--- config.mk ---
export PLATFORM = asap7
export DESIGN_NAME = light_scheduler
export DESIGN_NICKNAME = d
export VERILOG_FILES = /design/src/rtl/light_scheduler.sv
export SDC_FILE = /design/constraint.sdc
export NUM_CORES = 1
export LEC_CHECK = 0
export BUFFER_PORTS_ARGS = -buffer_cell BUFx3_ASAP7_75t_R
export CAP_MARGIN = 0
export CORE_MARGIN = 1.2
export CORE_UTILIZATION = 40
export CORNER = BC
export DETAILED_ROUTE_END_ITERATION = 8
export REMOVE_ABC_BUFFERS = 1
export SKIP_LAST_GASP = 1
export SYNTH_ARGS = -nofsm -noshare
export SYNTH_HDL_FRONTEND = slang
export SYNTH_SLANG_ARGS = --single-unit
--- constraint.sdc ---
# times in ps, capacitances in fF
create_clock -name Clk -period 810 [get_ports Clk]
set_input_delay 40.5 -clock Clk [delete_from_list [all_inputs] [get_ports Clk]]
set_output_delay 40.5 -clock Clk [all_outputs]
set_load 0.5 [all_outputs]
--- src/rtl/light_scheduler.sv ---
`timescale 1ns/1ps
// Two-road phase scheduler: light sequencing, BCD countdown displays, manual override.
// Define LIGHT_SCHED_EXTEND_EN to compile in traffic-based green extension.
module light_scheduler #(
    parameter int unsigned TICK_DIV    = 50_000_000,
    parameter int unsigned GREEN_TIME  = 30,
    parameter int unsigned YELLOW_TIME = 5,
    parameter int unsigned ALLRED_TIME = 2,
    parameter int unsigned EXTEND_TIME = 10,
    parameter int unsigned MAX_GREEN   = 60
) (
    input  logic       Clk,
    input  logic       Reset_n,
    input  logic       A,
    input  logic       B,
    input  logic       A_Traffic,
    input  logic       B_Traffic,
    output logic [1:0] A_Light,
    output logic [1:0] B_Light,
    output logic [3:0] A_Time_H,
    output logic [3:0] A_Time_L,
    output logic [3:0] B_Time_H,
    output logic [3:0] B_Time_L,
    output logic       Manual
);

    typedef enum logic [2:0] {
        ALLRED_A, A_GREEN, A_YELLOW, ALLRED_B, B_GREEN, B_YELLOW
    } phase_t;

    localparam int unsigned   PW         = (TICK_DIV > 1) ? $clog2(TICK_DIV) : 1;
    localparam logic [PW-1:0] PRESC_LAST = PW'(TICK_DIV - 1);
    localparam logic [6:0]    G_T        = 7'(GREEN_TIME);
    localparam logic [6:0]    Y_T        = 7'(YELLOW_TIME);
    localparam logic [6:0]    AR_T       = 7'(ALLRED_TIME);
    localparam logic [8:0]    SUM_YA     = 9'(YELLOW_TIME + ALLRED_TIME);
    localparam logic [8:0]    SUM_ALL    = 9'(GREEN_TIME + YELLOW_TIME + ALLRED_TIME);
    localparam logic [8:0]    AR9        = 9'(ALLRED_TIME);

    logic [1:0]    a_sync, b_sync;
    logic          a_s, b_s;
    logic [PW-1:0] presc;
    logic          tick;
    phase_t        phase;
    logic [6:0]    cnt;
    logic          last_a, held, go_a;
    logic [8:0]    c9, a_raw, b_raw;

    always_ff @(posedge Clk or negedge Reset_n) begin
        if (!Reset_n) begin
            a_sync <= '0;
            b_sync <= '0;
        end else begin
            a_sync <= {a_sync[0], A};
            b_sync <= {b_sync[0], B};
        end
    end

    assign a_s    = a_sync[1];
    assign b_s    = b_sync[1];
    assign Manual = a_s | b_s;

    always_ff @(posedge Clk or negedge Reset_n) begin
        if (!Reset_n)  presc <= '0;
        else if (tick) presc <= '0;
        else            presc <= presc + PW'(1);
    end

    assign tick = (presc == PRESC_LAST);

`ifdef LIGHT_SCHED_EXTEND_EN
    localparam logic [6:0] EX_T = 7'(EXTEND_TIME);
    localparam logic [6:0] MG_T = 7'(MAX_GREEN);

    logic [1:0] at_sync, bt_sync;
    logic [6:0] elapsed, elapsed_next, green_left, ext_load;
    logic       ext_ok;

    always_ff @(posedge Clk or negedge Reset_n) begin
        if (!Reset_n) begin
            at_sync <= '0;
            bt_sync <= '0;
        end else begin
            at_sync <= {at_sync[0], A_Traffic};
            bt_sync <= {bt_sync[0], B_Traffic};
        end
    end

    // elapsed_next includes the tick being evaluated
    assign elapsed_next = elapsed + 7'd1;
    assign green_left   = MG_T - elapsed_next;
    assign ext_load     = (EX_T < green_left) ? EX_T : green_left;
    assign ext_ok       = (elapsed_next < MG_T) &&
                          ((phase == A_GREEN) ? (at_sync[1] & ~bt_sync[1])
                                              : (bt_sync[1] & ~at_sync[1]));
`else
    logic traffic_unused;
    assign traffic_unused = A_Traffic ^ B_Traffic;
`endif

    // A release from a both-held all-red goes opposite the last green
    assign go_a = a_s | (~b_s & (held ? ~last_a : (phase == ALLRED_A)));

    always_ff @(posedge Clk or negedge Reset_n) begin
        if (!Reset_n) begin
            phase  <= ALLRED_A;
            cnt    <= AR_T;
            last_a <= 1'b0;
            held   <= 1'b0;
`ifdef LIGHT_SCHED_EXTEND_EN
            elapsed <= '0;
`endif
        end else begin
            case (phase)
                ALLRED_A, ALLRED_B: begin
                    if (a_s && b_s) begin
                        held <= 1'b1;
                    end else if (held || (tick && cnt == 7'd1)) begin
                        held   <= 1'b0;
                        phase  <= go_a ? A_GREEN : B_GREEN;
                        cnt    <= G_T;
                        last_a <= go_a;
`ifdef LIGHT_SCHED_EXTEND_EN
                        elapsed <= '0;
`endif
                    end else if (tick) begin
                        cnt <= cnt - 7'd1;
                    end
                end
                A_GREEN, B_GREEN: begin
                    if ((phase == A_GREEN) ? b_s : a_s) begin
                        phase <= (phase == A_GREEN) ? A_YELLOW : B_YELLOW;
                        cnt   <= Y_T;
                    end else if (!Manual && tick) begin
`ifdef LIGHT_SCHED_EXTEND_EN
                        elapsed <= elapsed_next;
`endif
                        if (cnt != 7'd1) begin
                            cnt <= cnt - 7'd1;
                        end
`ifdef LIGHT_SCHED_EXTEND_EN
                        else if (ext_ok) begin
                            cnt <= ext_load;
                        end
`endif
                        else begin
                            phase <= (phase == A_GREEN) ? A_YELLOW : B_YELLOW;
                            cnt   <= Y_T;
                        end
                    end
                end
                A_YELLOW, B_YELLOW: begin
                    if (tick) begin
                        if (cnt == 7'd1) begin
                            phase <= (phase == A_YELLOW) ? ALLRED_B : ALLRED_A;
                            cnt   <= AR_T;
                        end else begin
                            cnt <= cnt - 7'd1;
                        end
                    end
                end
                default: begin
                    phase <= ALLRED_A;
                    cnt   <= AR_T;
                    held  <= 1'b0;
                end
            endcase
        end
    end

    assign c9 = {2'b00, cnt};

    always_comb begin
        a_raw = c9;
        b_raw = c9;
        case (phase)
            ALLRED_A: b_raw = c9 + SUM_ALL;
            A_GREEN:  b_raw = c9 + SUM_YA;
            A_YELLOW: b_raw = c9 + AR9;
            B_GREEN:  a_raw = c9 + SUM_YA;
            B_YELLOW: a_raw = c9 + AR9;
            default: ;
        endcase
        if (Manual) begin
            case (phase)
                A_GREEN, A_YELLOW: b_raw = '0;
                B_GREEN, B_YELLOW: a_raw = '0;
                default: begin
                    a_raw = '0;
                    b_raw = '0;
                end
            endcase
        end
    end

    function automatic logic [7:0] to_bcd(input logic [8:0] v);
        logic [6:0] s;
        s = (v > 9'd99) ? 7'd99 : v[6:0];
        return {4'(s / 7'd10), 4'(s % 7'd10)};
    endfunction

    assign {A_Time_H, A_Time_L} = to_bcd(a_raw);
    assign {B_Time_H, B_Time_L} = to_bcd(b_raw);

    assign A_Light = (phase == A_GREEN) ? 2'b10 : (phase == A_YELLOW) ? 2'b01 : 2'b00;
    assign B_Light = (phase == B_GREEN) ? 2'b10 : (phase == B_YELLOW) ? 2'b01 : 2'b00;

endmodule
==> impl_metrics.py <==
metrics = {
    "status": {
        "outcome": "complete, no violations",
    },
    "logic_synthesis": {
        "yosysSeqAreaShare": 0.263,
        "ys.flop_type": "DFFASRHQNx1",
        "ys_types": 45,
        "netlist_area_um2": 60.7,
        "ys_top_cells_by_area": "DFFASRHQNx1, AO21x1, AND2x2, OA21x2, NAND2x1",
        "ys_warn_count": 1,
        "synth_common_cells": "AO21x1, DFFASRHQNx1, AND2x2",
        "synth.most_common_cell": "AO21x1",
        "ys_seq_elements": 42,
        "syn_avg_cell_area_um2": 0.128,
        "netlist.area_leader.share": 0.262,
        "async_flop_share": 1.00,
        "synthCells": 475,
        "yosys.area.top_type": "DFFASRHQNx1",
    },
    "clock_tree": {
        "ctsResizeCount": 0,
        "cts.htree.levels": 2,
        "cts_buffer_depth": 2,
        "cts_tree": "built",
        "clkLatencyLatePin_ps": 42,
        "cts.clk_slew.worst_paths_ps": 18,
        "clock_sinks": 42,
        "cts_root_buf": "BUFx4",
        "cts_buffers": 5,
    },
    "grt": {
        "gr-total-overflow": 0,
        "grt_pass1_vias": 4229,
        "grtUsageTotal": 0.0684,
        "grt_max_degree": 43,
        "grt_pass1_wl_um": 1990,
    },
    "route": {
        "drtPass1Iterations": 4,
        "wl_per_cell_um": 1.96,
        "vias_per_cell": 7.40,
        "wl_m2_um": 481,
        "m4_length_um": 63,
        "wirelength_um": 1200,
        "dr_wl_m3_um": 634,
        "vias": 4530,
        "drt_iter0_markers": 151,
        "post-route-drc-count": 0,
        "ant_nets": 0,
    },
    "power": {
        "powerDensity_nw_per_um2": 12000,
        "p_leak_nw": 37.5,
        "ir_drop_v": 0.00198,
    },
    "sta": {
        "rsz0062_at_grt": "no",
        "setup_tns_ps": 0,
        "setup_slack_ps": 303,
        "fin_crit_ps": 507,
        "fmax_mhz": 1970,
        "fin_crit_sh": 0.626,
        "clock_skew_ps": 2.13,
        "setup_viol": 0,
        "slew-limit-headroom": 0.540,
        "slew_viol_final": 0,
        "finalHoldViolations": 0,
        "tightest_slew_ps": 147,
    },
    "finish": {
        "instances_no_fill": 612,
        "n_fill_cell": 825,
        "syn_to_final_growth_pct": 9.01,
        "antenna_cells": 0,
        "drive_above_1_share": 0.335,
        "multiInputGateArea_um2": 41.2,
        "nets": 527,
        "ff_latch_area_um2": 15.9,
    },
    "placement": {
        "port_buffers": 24,
        "hpwl_um": 908,
        "dpl.cell_count": 602,
        "place_ws_ps": 353,
        "gp_congestion": 0.580,
    },
    "floorplanning": {
        "ios": 27,
        "die_h_um": 14.7,
        "core_region_area_um2": 149,
        "die_x_um": 14.7,
        "die_area_um2": 216,
        "fp-row-count": 45,
        "start_util": 0.407,
    },
    "setup_path": {
        "critical_path_arrival_ps": 466,
        "timing_worst_setup_path_type": "reg2out",
        "cp_max_fo": 23,
        "crit_path_end_kind": "primary output",
        "start_kind": "register",
        "cp_data_required_time_ps": 770,
    },
    "hold_path": {
        "hold_class": "in2reg",
    },
    "run": {
        "max_cap_viol_count": 0,
    },
}
==> layout make-up <==
type	count	area share
inverter	29	0.0194
sequential	42	0.241
timing repair buffer	26	0.0340
tie	42	0.0278
multi-input combinational	375	0.623
tap	90	0.0397
clock buffer	8	0.0150
==> sequential cells by signal, summed over array words and instances, names as in the netlist <==
| signal | cells |
|---|---|
| last_a | 1 |
| presc | 26 |
| a_sync | 2 |
| cnt | 7 |
| b_sync | 2 |
| held | 1 |
| phase | 3 |
==> stage by stage <==
step           hold slack (ps)  total power, mW  utilization  cell area, um^2
4_1_cts                   5.64            0.793        0.444             66.1
3_3_place_gp              31.3            0.734        0.436             65.0
5_1_grt                   4.59            0.825        0.444             66.1
6_report                  6.69            0.792        0.444             66.1
2_1_floorplan             14.7            0.619            -             60.3
3_5_place_dp              31.3            0.736        0.436             65.0
==> critical path, cell delays in order (launching register included) <==
cell	delay, ps
DFFASRHQNx1	99
INVx1	58
OAI21x1	37
AO21x1	23
AO221x1	25
AND4x1	41
OA21x2	24
OR3x1	29
NOR2x1	22
AOI211x1	19
XNOR2x2	27
BUFx3	12
==> layer usage <==
layer | up-vias | share of wire | global-route usage
M1 | 1776 | - | -
M2 | 2559 | 0.40 | 0.156
M3 | 173 | 0.53 | 0.150
M4 | 22 | 0.053 | 0.0103
M5 | 0 | 0.014 | 0.0114
M6 | 0 | 0 | 0
M7 | - | 0 | 0
==> where the power goes <==
group          internal [mW]  leakage [nW]  total, mW  switching, mW
combinational          0.316          32.2      0.612          0.296
clock                 0.0302         0.805     0.0546         0.0244
sequential            0.0728          4.52      0.126         0.0529
total                  0.419          37.5      0.792          0.373
==> logic make-up after synthesis <==
kind of cell | synth area share
fa+ha+maj | 0.00216
simple gates | 0.296
xor+xnor | 0.0716
flops | 0.263
compound gates | 0.310
buf+inv | 0.0572
other cells | 0.000721
==> cells in the final DEF, fill, tap and decap left out, drive strengths merged, types with 7 or more instances in the layout <==
cell / netlist / final
AO21: 48 / 48
DFFASRHQN: 42 / 42
TIEHI: 1 / 42
AND2: 37 / 37
BUF: 28 / 34
NAND2: 30 / 30
INV: 29 / 29
OR3: 29 / 29
OA21: 27 / 27
AND3: 23 / 23
OAI21: 20 / 20
OA211: 15 / 15
AND4: 15 / 15
XNOR2: 15 / 15
OR2: 14 / 14
NOR2: 13 / 13
AOI21: 13 / 13
XOR2: 12 / 12
OR4: 11 / 11
AO221: 9 / 9
NOR3: 7 / 7
==> worst paths after layout <==
check                                     startpoint             endpoint  cells after the start  slack (ps)
worst max-delay path            phase[0]$_DFFE_PN0P_          A_Time_L[1]                     11         303
worst min-delay path                               A  a_sync[0]$_DFF_PN0_                      2           7
worst max register to register    presc[0]$_DFF_PN0_  presc[25]$_DFF_PN0_                     10         439
worst min register to register   b_sync[0]$_DFF_PN0_  b_sync[1]$_DFF_PN0_                      1          31
max in group asynchronous                    Reset_n   cnt[1]$_DFFE_PN1P_                      1         758
min in group asynchronous                    Reset_n   presc[3]$_DFF_PN0_                      1           9
==> timing repair <==
action / CTS / global route
hold buffers: 2 / 0
setup buffers: 0 / 0
endpoints found under the hold margin: 2 / 0
Power figures use the tool's default switching activity.
